--- config.mk ---
export PLATFORM = ihp-sg13g2
export DESIGN_NAME = uart_cmd_fifo
export DESIGN_NICKNAME = d
export VERILOG_FILES = /design/src/rtl/uart_cmd_fifo.sv
export SDC_FILE = /design/constraint.sdc
export NUM_CORES = 1
export LEC_CHECK = 0
export BUFFER_PORTS_ARGS = -buffer_cell sg13g2_buf_4
export CAP_MARGIN = 40
export CELL_PAD_IN_SITES_DETAIL_PLACEMENT = 0
export CELL_PAD_IN_SITES_GLOBAL_PLACEMENT = 1
export CORE_UTILIZATION = 51
export CTS_CLUSTER_SIZE = 8
export DETAILED_ROUTE_END_ITERATION = 12
export PLACE_DENSITY = 0.9
export SYNTH_ARGS = -nofsm -noshare
export SYNTH_HDL_FRONTEND = slang
export SYNTH_SLANG_ARGS = --single-unit
--- constraint.sdc ---
create_clock -name cpu_clk -period 1.7 [get_ports cpu_clk]
set_input_delay 0.17 -clock cpu_clk [delete_from_list [all_inputs] [get_ports cpu_clk]]
set_output_delay 0.17 -clock cpu_clk [all_outputs]
set_load 0.01 [all_outputs]
--- src/rtl/uart_cmd_fifo.sv ---
// rtl/uart_cmd_fifo.sv - UART receive FIFO with CPU register window, irq and direction-LED decode
// Optional feature: define RXF_CMD_FILTER_EN to keep only U/D/L/R command words.
module uart_cmd_fifo #(
    parameter int DATA_W = 8,
    parameter int DEPTH  = 16,
    parameter int ADDR_W = $clog2(DEPTH)
) (
    input  logic              cpu_clk,
    input  logic              rst,
    input  logic [DATA_W-1:0] in_data_i,
    input  logic              in_valid_i,
    output logic              in_ready_o,
    input  logic              rd_en_i,
    input  logic [1:0]        rd_addr_i,
    output logic [31:0]       rd_data_o,
    output logic              irq_o,
    output logic [3:0]        leds_o
);

    localparam logic [1:0] A_DATA   = 2'd0;
    localparam logic [1:0] A_STATUS = 2'd1;
    localparam logic [1:0] A_CLEAR  = 2'd2;
    localparam logic [ADDR_W:0] PTR_ONE = {{ADDR_W{1'b0}}, 1'b1};

    logic [DATA_W-1:0] mem_q [DEPTH];
    logic [ADDR_W:0]   wr_ptr_q, wr_ptr_d, rd_ptr_q, rd_ptr_d;
    logic [ADDR_W:0]   count;
    logic [31:0]       rd_data_q, rd_data_d;
    logic [31:0]       status;
    logic [3:0]        leds_q, leds_d;
    logic [3:0]        led_code;
    logic [7:0]        cmd_byte;
    logic              irq_q;
    logic              ovf_q, ovf_d, udf_q, udf_d;
    logic              full, empty, is_cmd;
    logic              data_rd, pop_fire, push_fire, drop, udf_evt, clear;

    assign count = wr_ptr_q - rd_ptr_q;
    assign empty = (wr_ptr_q == rd_ptr_q);
    assign full  = (wr_ptr_q[ADDR_W] != rd_ptr_q[ADDR_W]) &&
                   (wr_ptr_q[ADDR_W-1:0] == rd_ptr_q[ADDR_W-1:0]);

    assign data_rd  = rd_en_i && (rd_addr_i == A_DATA);
    assign pop_fire = data_rd && !empty;
    assign udf_evt  = data_rd && empty;
    assign clear    = rd_en_i && (rd_addr_i == A_CLEAR);

    // A pop in the same cycle frees a slot, so a full FIFO can still take a word.
    assign in_ready_o = !full || pop_fire;

    assign cmd_byte = in_data_i[7:0];

    always_comb begin
        led_code = 4'b0000;
        case (cmd_byte)
            8'h55:   led_code = 4'b0001;
            8'h44:   led_code = 4'b0010;
            8'h4C:   led_code = 4'b0100;
            8'h52:   led_code = 4'b1000;
            default: led_code = 4'b0000;
        endcase
    end

    assign is_cmd = (led_code != 4'b0000);

`ifdef RXF_CMD_FILTER_EN
    // Non-command words are consumed but never stored and never count as overflow.
    assign push_fire = in_valid_i && in_ready_o && is_cmd;
    assign drop      = in_valid_i && !in_ready_o && is_cmd;
`else
    assign push_fire = in_valid_i && in_ready_o;
    assign drop      = in_valid_i && !in_ready_o;
`endif

    assign status = {12'd0, udf_q, ovf_q, full, empty, 7'd0, 9'(count)};

    always_comb begin
        wr_ptr_d  = wr_ptr_q;
        rd_ptr_d  = rd_ptr_q;
        rd_data_d = rd_data_q;
        leds_d    = leds_q;
        if (push_fire) begin
            wr_ptr_d = wr_ptr_q + PTR_ONE;
            leds_d   = led_code;
        end
        if (pop_fire) begin
            rd_ptr_d = rd_ptr_q + PTR_ONE;
        end
        if (rd_en_i) begin
            case (rd_addr_i)
                A_DATA:   rd_data_d = pop_fire ? 32'(mem_q[rd_ptr_q[ADDR_W-1:0]]) : 32'd0;
                A_STATUS: rd_data_d = status;
                default:  rd_data_d = 32'd0;
            endcase
        end
        // A flag event coinciding with a clear keeps the flag set.
        ovf_d = drop || (ovf_q && !clear);
        udf_d = udf_evt || (udf_q && !clear);
    end

    always_ff @(posedge cpu_clk) begin
        if (push_fire) begin
            mem_q[wr_ptr_q[ADDR_W-1:0]] <= in_data_i;
        end
    end

    always_ff @(posedge cpu_clk or posedge rst) begin
        if (rst) begin
            wr_ptr_q  <= '0;
            rd_ptr_q  <= '0;
            rd_data_q <= 32'd0;
            leds_q    <= 4'b0000;
            irq_q     <= 1'b0;
            ovf_q     <= 1'b0;
            udf_q     <= 1'b0;
        end else begin
            wr_ptr_q  <= wr_ptr_d;
            rd_ptr_q  <= rd_ptr_d;
            rd_data_q <= rd_data_d;
            leds_q    <= leds_d;
            irq_q     <= !empty;
            ovf_q     <= ovf_d;
            udf_q     <= udf_d;
        end
    end

    assign rd_data_o = rd_data_q;
    assign irq_o     = irq_q;
    assign leds_o    = leds_q;

endmodule

==> metrics.md, run 1 <==
| Metric | Value |
|---|---|
| Status | finished, violations left |
| Failing checks | max-fanout violations |
| Final hold viol count | 0 |
| Placed instance area | 0.0153 sq mm |
| Worst R2R Setup Slack | 0.13 ns |
| Fin area | 0.0171 sq mm |
| # IOs | 52 |
| Max-fanout violation count | 1 |
| Mapped Avg Cell Area | 24.3 sq um |
| Final Max Slew Viols | 0 |
| Pwr Total | 16.3 mW |
| Final core utilization | 63.8% |
| Fmax | 623 MHz |
| Worst r2r src | rd_ptr_q[0]$_DFFE_PP0P_ |
| Peak supply drop | 0.00920 V |
| CORE AREA | 0.0268 sq mm |
| Synth Flop Type | dfrbpq_1 |
| Period utilization | 94.3% |
| HPWL after detailed placement | 18,800 microns |
| Top-count cell post-synth | dfrbpq_1 |
| Power per cell area | 950 mW/mm^2 |
| Layout area overhead | 22.1% |
| Vias in the first global route | 5,309 |
| DR DRC count | 0 |
| Sequential area share after synthesis | 54.9% |
| Worst reg2reg path depth | 7 |
| CP Launch Type | primary input |
| CTS Sinks | 157 |
| Crit Path Max Fanout | 7 |
| Lkg Pwr | 749 nW |
| Antenna-violating nets left | 0 |
| GRT Overall Usage | 8.52% |
| Setup CP Type | in2reg |
| Distinct cells, synth | 32 |
| Die Height | 201 microns |
| Pre-Repair DR Iteration Count | 4 |
| GPL Wtd Cong | 0.498 |
| RSZ-0062 raised after global routing | no |
| Rows | 43 |
| Tap Cells | 0 |
| Total wire length | 25,100 microns |
| Clock transition at path regs | 0.02 ns |
| Filler cells | 1,211 |
| Routed vias | 4,981 |
| CTS buffer count | 49 |
| Syn Inst Count | 578 |
| Worst Path Required | 1.94 ns |
| Top cell type's share of synthesized area | 54.9% |
| Net count reported at finish | 841 |
| Fraction of layout cells with a size suffix above 1 | 13.0% |
| Final setup viols | 0 |
| Fin crit period | 1.60 ns |
| GRT overflow | 0 |
| Synth area leaders | dfrbpq_1 55%, mux2_1 19%, mux4_1 8.2%, buf_1 2.4%, buf_8 2.0% |
| CTS tree | built |
| Setup crit start | rd_addr_i[0] |
| Worst Hold Class | in2reg |
| Initial antenna violation count | 0 |
| Die Width | 201 microns |
| Largest net degree at the start of global routing | 17 |
| Relative slew margins | 83.9% |
| Max_cap viols | 0 |
| Die area | 0.0403 sq mm |
| Vias/cell | 6.02 |
| Warnings, synthesis | 1 |
| Synth Register Bits | 157 |
| H-tree depth | 5 |
| Later-pin clock latency in the skew report | 0.38 ns |
| Starting Density | 52.2% |
| N_diodes | 0 |
| CP Capture Type | flip-flop |
| Clock Tree Buf Depth | 3 |
| Synth area leader | dfrbpq_1 |
| WL/cell | 30.3 microns |
| PortBufs | 31 |
| First-pass GRT wire length | 38,400 microns |
| Setup crit end | mem_q[7][6]$_DFFE_PP_ |
| Reg-to-Reg End | rd_data_o[7]$_DFFE_PP0P_ |
| Cell Area, Synth | 0.0140 sq mm |
| Initial DRC Count | 223 |
| Worst Path Arrival | 1.85 ns |
| Commonest cells in the netlist | 157 x dfrbpq_1, 143 x mux2_1, 47 x buf_1 |
| Least-Margin Pin Slew | 0.404 ns |
| Root buffer cell | buf_8 |
| Clock Skew | 0.0148 ns |
==> worst max-delay path, stage by stage <==
cell	delay, ns
dlygate4sd3_1	0.37
buf_4	0.09
nand2b_1	0.09
o21ai_1	0.14
or2_1	0.13
buf_1	0.15
nand4_1	0.36
buf_8	0.20
mux2_1	0.14
==> layer usage <==
| metal | up-vias | global-route usage (%) | routed length (microns) |
|---|---|---|---|
| Metal4 | 0 | 0.232 | 1060 |
| Metal3 | 115 | 13.0 | 10900 |
| Metal1 | 2550 | - | - |
| Metal2 | 2316 | 21.7 | 13100 |
| Metal5 | - | 0 | 0 |
==> layout by cell type (no fill, tap or decap), drive strengths merged <==
| cell type | count |
|---|---|
| a21o | 1 |
| a21oi | 14 |
| a221oi | 3 |
| a22oi | 7 |
| and2 | 14 |
| and3 | 1 |
| and4 | 5 |
| buf | 169 |
| dfrbpq | 157 |
| dlygate4sd3 | 10 |
| inv | 17 |
| mux2 | 143 |
| mux4 | 30 |
| nand2 | 17 |
| nand2b | 6 |
| nand3 | 6 |
| nand4 | 14 |
| nor2 | 12 |
| nor2b | 6 |
| nor3 | 5 |
| nor4 | 3 |
| o21ai | 17 |
| or2 | 2 |
| or3 | 3 |
| tiehi | 128 |
| tielo | 20 |
| xnor2 | 14 |
| xor2 | 4 |
==> state kept, by name, summed over array words and instances (netlist names) <==
| name | flops |
|---|---|
| rd_ptr_q | 5 |
| ovf_q | 1 |
| irq_o | 1 |
| leds_o | 4 |
| rd_data_o | 12 |
| udf_q | 1 |
| wr_ptr_q | 5 |
| mem_q | 128 |
==> logic make-up after synthesis <==
family / synth area share, %
simple gates: 6.30
mux: 26.7
other cells: 0.104
flops: 54.9
xor+xnor: 1.86
compound gates: 2.95
buf+inv: 7.27
==> worst min path at each step <==
stage	slack, ns	to	start	cells past startpoint
CTS	0.0007	mem_q[5][4]$_DFFE_PP_	in_data_i[4]	2
detailed placement	0.28	leds_o[3]$_DFFE_PP0P_	leds_o[3]$_DFFE_PP0P_	2
global route	0.002	mem_q[15][2]$_DFFE_PP_	in_data_i[2]	2
floorplan	0.25	udf_q$_DFF_PP0_	rd_addr_i[1]	1
finish	0.02	mem_q[15][2]$_DFFE_PP_	in_data_i[2]	2
global placement	0.28	leds_o[2]$_DFFE_PP0P_	leds_o[2]$_DFFE_PP0P_	2
==> stage by stage <==
step | cells | hold slack, ns | setup slack, ns | setup TNS (ns)
after detailed placement | 756 | 0.281 | 0.000454 | 0
after global placement | 756 | 0.280 | -0.0450 | -0.170
after CTS | 812 | 0.000729 | 0.0308 | 0
after floorplan | 724 | 0.249 | 0.342 | 0
after global routing | 828 | 0.00164 | 0.00976 | 0
final | 828 | 0.0243 | 0.0961 | 0
==> repair_timing <==
item / 4_1_cts / 5_1_grt
resized for setup: 1 / 7
setup endpoints to repair: 2 / 53
setup buffers: 0 / 10
hold buffers: 4 / 6
pin swaps: 0 / 5
endpoints found under the hold margin: 6 / 9
==> cell type report <==
cell class | count | area (sq um) | share of cell area, %
inverter | 14 | 76.2 | 0.445
timing repair buffer | 130 | 1440 | 8.44
clock buffer | 49 | 1500 | 8.79
clock inverter | 3 | 16.3 | 0.0954
tie | 148 | 1070 | 6.28
multi-input combinational | 327 | 5310 | 31.0
sequential | 157 | 7690 | 44.9
==> where the power goes <==
part	internal [mW]	total, mW	switching [mW]
Clock	2.79	4.03	1.23
Combinational	2.55	4.32	1.77
Sequential	7.32	7.91	0.595
No activity file was read; power rests on OpenSTA's default activity.
==> run 2, diff against run 1 <==
Settings changed: CORE_ASPECT_RATIO set to 0.75.
==> metrics.md, run 2 (synthesized netlist as in run 1, its figures left out) <==
| Metric | Value |
|---|---|
| Placed Cells | 756 |
| Clock Tree Buf Depth | 3 |
| DR DRC count | 0 |
| Commonest non-fill, non-tap cell in the layout | dfrbpq_1 |
| Net count reported at finish | 838 |
| Initial DRC Count | 185 |
| H-tree depth | 5 |
| Worst r2r src | rd_ptr_q[4]$_DFFE_PP0P_ |
| GRT overflow | 0 |
| CP Launch Type | flip-flop |
| Placed instance area | 0.0153 sq mm |
| Vias in the first global route | 5,315 |
| Vias/cell | 6.03 |
| Metal4 wire len | 777 microns |
| DRT Metal2 WL | 13,400 microns |
| WL Metal3 | 11,600 microns |
| Status | finished, violations left |
| GPL Wtd Cong | 0.455 |
| Worst hold path startpoint | in_data_i[5] |
| CP Capture Type | flip-flop |
| Cell Int Power | 12.6 mW |
| Max_cap viols | 0 |
| Final hold viol count | 0 |
| Clock Skew | 0.00456 ns |
| Die area | 0.0404 sq mm |
| Number of flip-flops under the largest register name | 128 |
| CORE AREA | 0.0267 sq mm |
| Final std cells w/o fill | 825 |
| Power per cell area | 957 mW/mm^2 |
| Comb power frac | 26.6% |
| Setup WS post-layout | 0.0862 ns |
| Worst Hold Class | in2reg |
| Period utilization | 94.9% |
| N_diodes | 0 |
| Clock share of power | 24.6% |
| Fraction of layout cells with a size suffix above 1 | 12.7% |
| Antenna-violating nets left | 0 |
| NetSw | 3.62 mW |
| WL/cell | 31.3 microns |
| Worst reg2reg path depth | 6 |
| CTS Sinks | 157 |
| Worst Path Required | 1.95 ns |
| Filler cells | 1,214 |
| Sequential power share | 48.7% |
| Root buffer cell | buf_8 |
| Starting Density | 52.5% |
| Initial antenna violation count | 0 |
| Fin Setup TNS | 0 ns |
| # IOs | 52 |
| Hold Crit Endpoint | mem_q[5][5]$_DFFE_PP_ |
| Failing checks | max-fanout violations |
| Fmax | 620 MHz |
| Final setup viols | 0 |
| Die Height | 179 microns |
| Commonest cells after routing, fill and taps aside | 157 x dfrbpq_1, 143 x mux2_1, 128 x tiehi |
| Placement Setup Slack | 0.0207 ns |
| Fin crit period | 1.61 ns |
| Pre-Repair DR Iteration Count | 4 |
| Tap Cells | 0 |
| RSZ-0062 raised after global routing | no |
| Crit Path Max Fanout | 6 |
| First-pass GRT wire length | 38,800 microns |
| CTS tree | built |
| Total wire length | 25,800 microns |
| Reg-to-Reg End | mem_q[13][2]$_DFFE_PP_ |
| Lkg Pwr | 745 nW |
| Rows | 37 |
| Worst R2R Setup Slack | 0.09 ns |
| CTS buffer count | 49 |
| GRT Overall Usage | 8.53% |
| Worst hold path depth | 2 |
| Peak supply drop | 0.0128 V |
| Layout area overhead | 21.2% |
| Least-Margin Pin Slew | 0.654 ns |
| Relative slew margins | 73.9% |
| Clock transition at path regs | 0.02 ns |
| Fin area | 0.0170 sq mm |
| Worst Path Arrival | 1.86 ns |
| Later-pin clock latency in the skew report | 0.36 ns |
| Final Max Slew Viols | 0 |
| Max-fanout violation count | 1 |
| Setup CP Type | reg2reg |
| Die Width | 226 microns |
| PortBufs | 31 |
| HPWL after detailed placement | 18,800 microns |
| Routed vias | 4,978 |
| Largest net degree at the start of global routing | 17 |
| Sw frac | 22.2% |
-- run 2: final cells by class --
type                            instances  area, sq um  area share (%)
Inverter                               14         76.2           0.448
Clock buffer                           49         1500            8.85
Clock inverter                          3         16.3          0.0961
Sequential cell                       157         7690            45.3
Timing Repair Buffer                  127         1330            7.84
Multi-Input combinational cell        327         5300            31.2
Tie cell                              148         1070            6.32
-- run 2: worst max-delay path: stages, from the launching register on --
cell      delay [ns]
dfrbpq_1        0.23
xor2_1          0.15
o21ai_1         0.11
or2_1           0.17
nand4_1         0.47
buf_8           0.22
mux2_1          0.14
-- run 2: power groups by stage --
| stage | registers [mW] | logic (mW) | clock network (mW) |
|---|---|---|---|
| finish | 7.93 | 4.33 | 4.01 |
| detailed placement | 7.96 | 4.24 | 0 |
| global route | 8.05 | 4.67 | 4.20 |
| global placement | 7.89 | 4.15 | 0 |
| CTS | 7.93 | 4.30 | 4.03 |
| floorplan | 7.74 | 3.55 | 0 |
-- run 2: stage by stage --
| step | power (mW) | hold WS [ns] | util, % |
|---|---|---|---|
| finish | 16.3 | 0.0258 | 63.6 |
| global route | 16.9 | -0.00207 | 63.6 |
| CTS | 16.3 | 0.00996 | 63.1 |
| detailed placement | 12.2 | 0.279 | 57.2 |
| global placement | 12.0 | 0.275 | 57.2 |
| floorplan | 11.3 | 0.249 | - |
-- run 2: worst max-delay path by stage --
stage	start	endpoint	slack, ns	cells past startpoint
after global routing	rd_ptr_q[0]$_DFFE_PP0P_	rd_data_o[6]$_DFFE_PP0P_	0.0007	7
final	rd_ptr_q[4]$_DFFE_PP0P_	mem_q[13][2]$_DFFE_PP_	0.09	6
after CTS	rd_ptr_q[4]$_DFFE_PP0P_	mem_q[12][6]$_DFFE_PP_	0.0004	8
after floorplan	wr_ptr_q[2]$_DFFE_PP0P_	mem_q[13][0]$_DFFE_PP_	0.34	9
after global placement	rd_addr_i[0]	mem_q[5][5]$_DFFE_PP_	0.03	8
after detailed placement	rd_addr_i[0]	mem_q[12][6]$_DFFE_PP_	0.02	9
-- run 2: timing repair --
item                                    4_1_cts  5_1_grt
endpoints found under the setup margin        0       42
hold buffers                                  4        0
endpoints found under the hold margin         4        0
resized for setup                             0        3
setup buffers                                 0       13
-- run 2: routing by layer --
layer | part of all wire [%] | vias to the layer above | GRT usage (%)
Metal1 | - | 2551 | -
Metal3 | 45 | 101 | 14.0
Metal4 | 3.0 | 6 | 0.166
Metal2 | 52 | 2320 | 20.7
Metal5 | 0.28 | - | 0
==> run 3, diff against run 2 <==
Settings changed: CORE_ASPECT_RATIO 0.75 to 2, CORE_UTILIZATION 51 to 55, PLACE_DENSITY 0.9 to 0.95.
Clock period 1.7 ns to 2.09 ns, I/O delays scaled along.
==> metrics.md, run 3 (synthesized netlist as in run 1, its figures left out) <==
| Metric | Value |
|---|---|
| CTS buffer count | 49 |
| Final Max Slew Viols | 0 |
| Fmax | 510 MHz |
| GRT overflow | 0 |
| Lkg Pwr | 663 nW |
| CP Capture Type | flip-flop |
| Fraction of layout cells with a size suffix above 1 | 11.1% |
| Worst path bufs/invs | 2 |
| Layout area overhead | 18.6% |
| CP peak stage delay | 0.71 ns |
| GRT Max-Usage Layer | Metal2 |
| Fin Setup TNS | 0 ns |
| Vias/cell | 6.52 |
| Setup CP Type | reg2reg |
| Worst R2R Setup Slack | 0.13 ns |
| Tap Cells | 0 |
| Max-fanout violation count | 1 |
| Peak supply drop | 0.0128 V |
| Antenna-violating nets left | 0 |
| Status | finished, violations left |
| Net count reported at finish | 806 |
| Commonest cells after routing, fill and taps aside | 157 x dfrbpq_1, 143 x mux2_1, 128 x tiehi |
| Clock share of power | 24.8% |
| Final setup viols | 0 |
| Root buffer cell | buf_8 |
| Total wire length | 27,100 microns |
| Setup WS post-layout | 0.130 ns |
| Largest net degree at the start of global routing | 17 |
| Starting Density | 56.0% |
| Initial DRC Count | 371 |
| Comb power frac | 26.6% |
| H-tree depth | 5 |
| Die area | 0.0386 sq mm |
| # IOs | 52 |
| PortBufs | 31 |
| Routed vias | 5,171 |
| Period utilization | 93.8% |
| CORE AREA | 0.0250 sq mm |
| Number of flip-flops under the largest register name | 128 |
| Final hold viol count | 0 |
| Placement Setup Slack | 0.0659 ns |
| Initial antenna violation count | 0 |
| N_diodes | 0 |
| Metal4 usage | 1.22% |
| Sequential power share | 48.6% |
| NetSw | 3.07 mW |
| GPL Wtd Cong | 0.470 |
| Vias in the first global route | 5,261 |
| Die Width | 148 microns |
| Worst Path Required | 2.33 ns |
| CTS tree | built |
| Metal3 GRT Util | 12.1% |
| GRT Overall Usage | 9.50% |
| Least-Margin Pin Slew | 0.919 ns |
| Cell Int Power | 10.2 mW |
| Fin crit period | 1.96 ns |
| DR DRC count | 0 |
| Worst Hold Class | in2reg |
| Worst Path Arrival | 2.20 ns |
| Metal2 Usage GRT | 26.3% |
| Sw frac | 23.0% |
| Crit Path Max Fanout | 8 |
| Rows | 59 |
| HPWL after detailed placement | 19,800 microns |
| First-pass GRT wire length | 40,100 microns |
| Later-pin clock latency in the skew report | 0.37 ns |
| CP max stage cell | nand4_1 |
| CP top delay family | simple AND/OR/NAND/NOR gates |
| CTS Sinks | 157 |
| Relative slew margins | 63.3% |
| Clock transition at path regs | 0.03 ns |
| Max_cap viols | 0 |
| Clock Tree Buf Depth | 3 |
| WL/cell | 34.2 microns |
| Pre-Repair DR Iteration Count | 4 |
| Die Height | 261 microns |
| Power per cell area | 801 mW/mm^2 |
| Critical path cell sequence | xnor2_1 > nand4_1 > buf_1 > or2_1 > buf_1 > nand4_1 > mux2_1 |
| Clock Skew | 0.00904 ns |
| Failing checks | max-fanout violations |
| Commonest non-fill, non-tap cell in the layout | dfrbpq_1 |
| Worst Hold Slack | 0.0553 ns |
| CP Launch Type | flip-flop |
-- run 3: power by group through the flow --
stage / Sequential [mW] / Combinational (mW) / Clock [mW]
after global placement: 6.40 / 3.37 / 0
after floorplan: 6.30 / 2.88 / 0
final: 6.47 / 3.54 / 3.30
after detailed placement: 6.49 / 3.47 / 0
after global routing: 6.57 / 3.80 / 3.44
after CTS: 6.46 / 3.51 / 3.30
-- run 3: worst paths after layout --
| check | startpoint | endpoint | cells after the start |
|---|---|---|---|
| setup reg to reg | wr_ptr_q[3]$_DFFE_PP0P_ | mem_q[10][7]$_DFFE_PP_ | 7 |
| max in group asynchronous | rst | wr_ptr_q[2]$_DFFE_PP0P_ | 4 |
| hold reg to reg | leds_o[2]$_DFFE_PP0P_ | leds_o[2]$_DFFE_PP0P_ | 2 |
| min in group asynchronous | rst | rd_data_o[5]$_DFFE_PP0P_ | 2 |
| setup / recovery | wr_ptr_q[3]$_DFFE_PP0P_ | mem_q[10][7]$_DFFE_PP_ | 7 |
| hold / removal | in_data_i[6] | mem_q[8][6]$_DFFE_PP_ | 2 |
-- run 3: stage by stage --
stage                     power, mW  instance area, sq um  cells  utilization (%)
after global routing           13.8                 16600    793             66.4
after detailed placement       9.96                 15000    735             59.9
final                          13.3                 16600    793             66.4
after floorplan                9.18                 15100    724                -
after global placement         9.78                 15000    735             59.9
after CTS                      13.3                 16500    788             66.1
-- run 3: final cells by class --
| type | count | area, sq um |
|---|---|---|
| inverters | 14 | 76.2 |
| tie cells | 148 | 1070 |
| flip-flops and latches | 157 | 7690 |
| clock inverters | 3 | 16.3 |
| fillers | 1084 | 8420 |
| clock buffers | 49 | 1500 |
| multi-input cells | 327 | 5310 |
| repair buffers | 95 | 956 |
-- run 3: layer usage --
metal	wire, microns	up-vias
Metal5	3	-
Metal4	2690	2
Metal3	9810	227
Metal2	14600	2452
Metal1	-	2490
-- run 3: timing repair --
action	CTS	global route
hold buffers	1	0
setup buffers	0	5
endpoints found under the hold margin	1	0
endpoints found under the setup margin	0	26
resized for setup	0	1
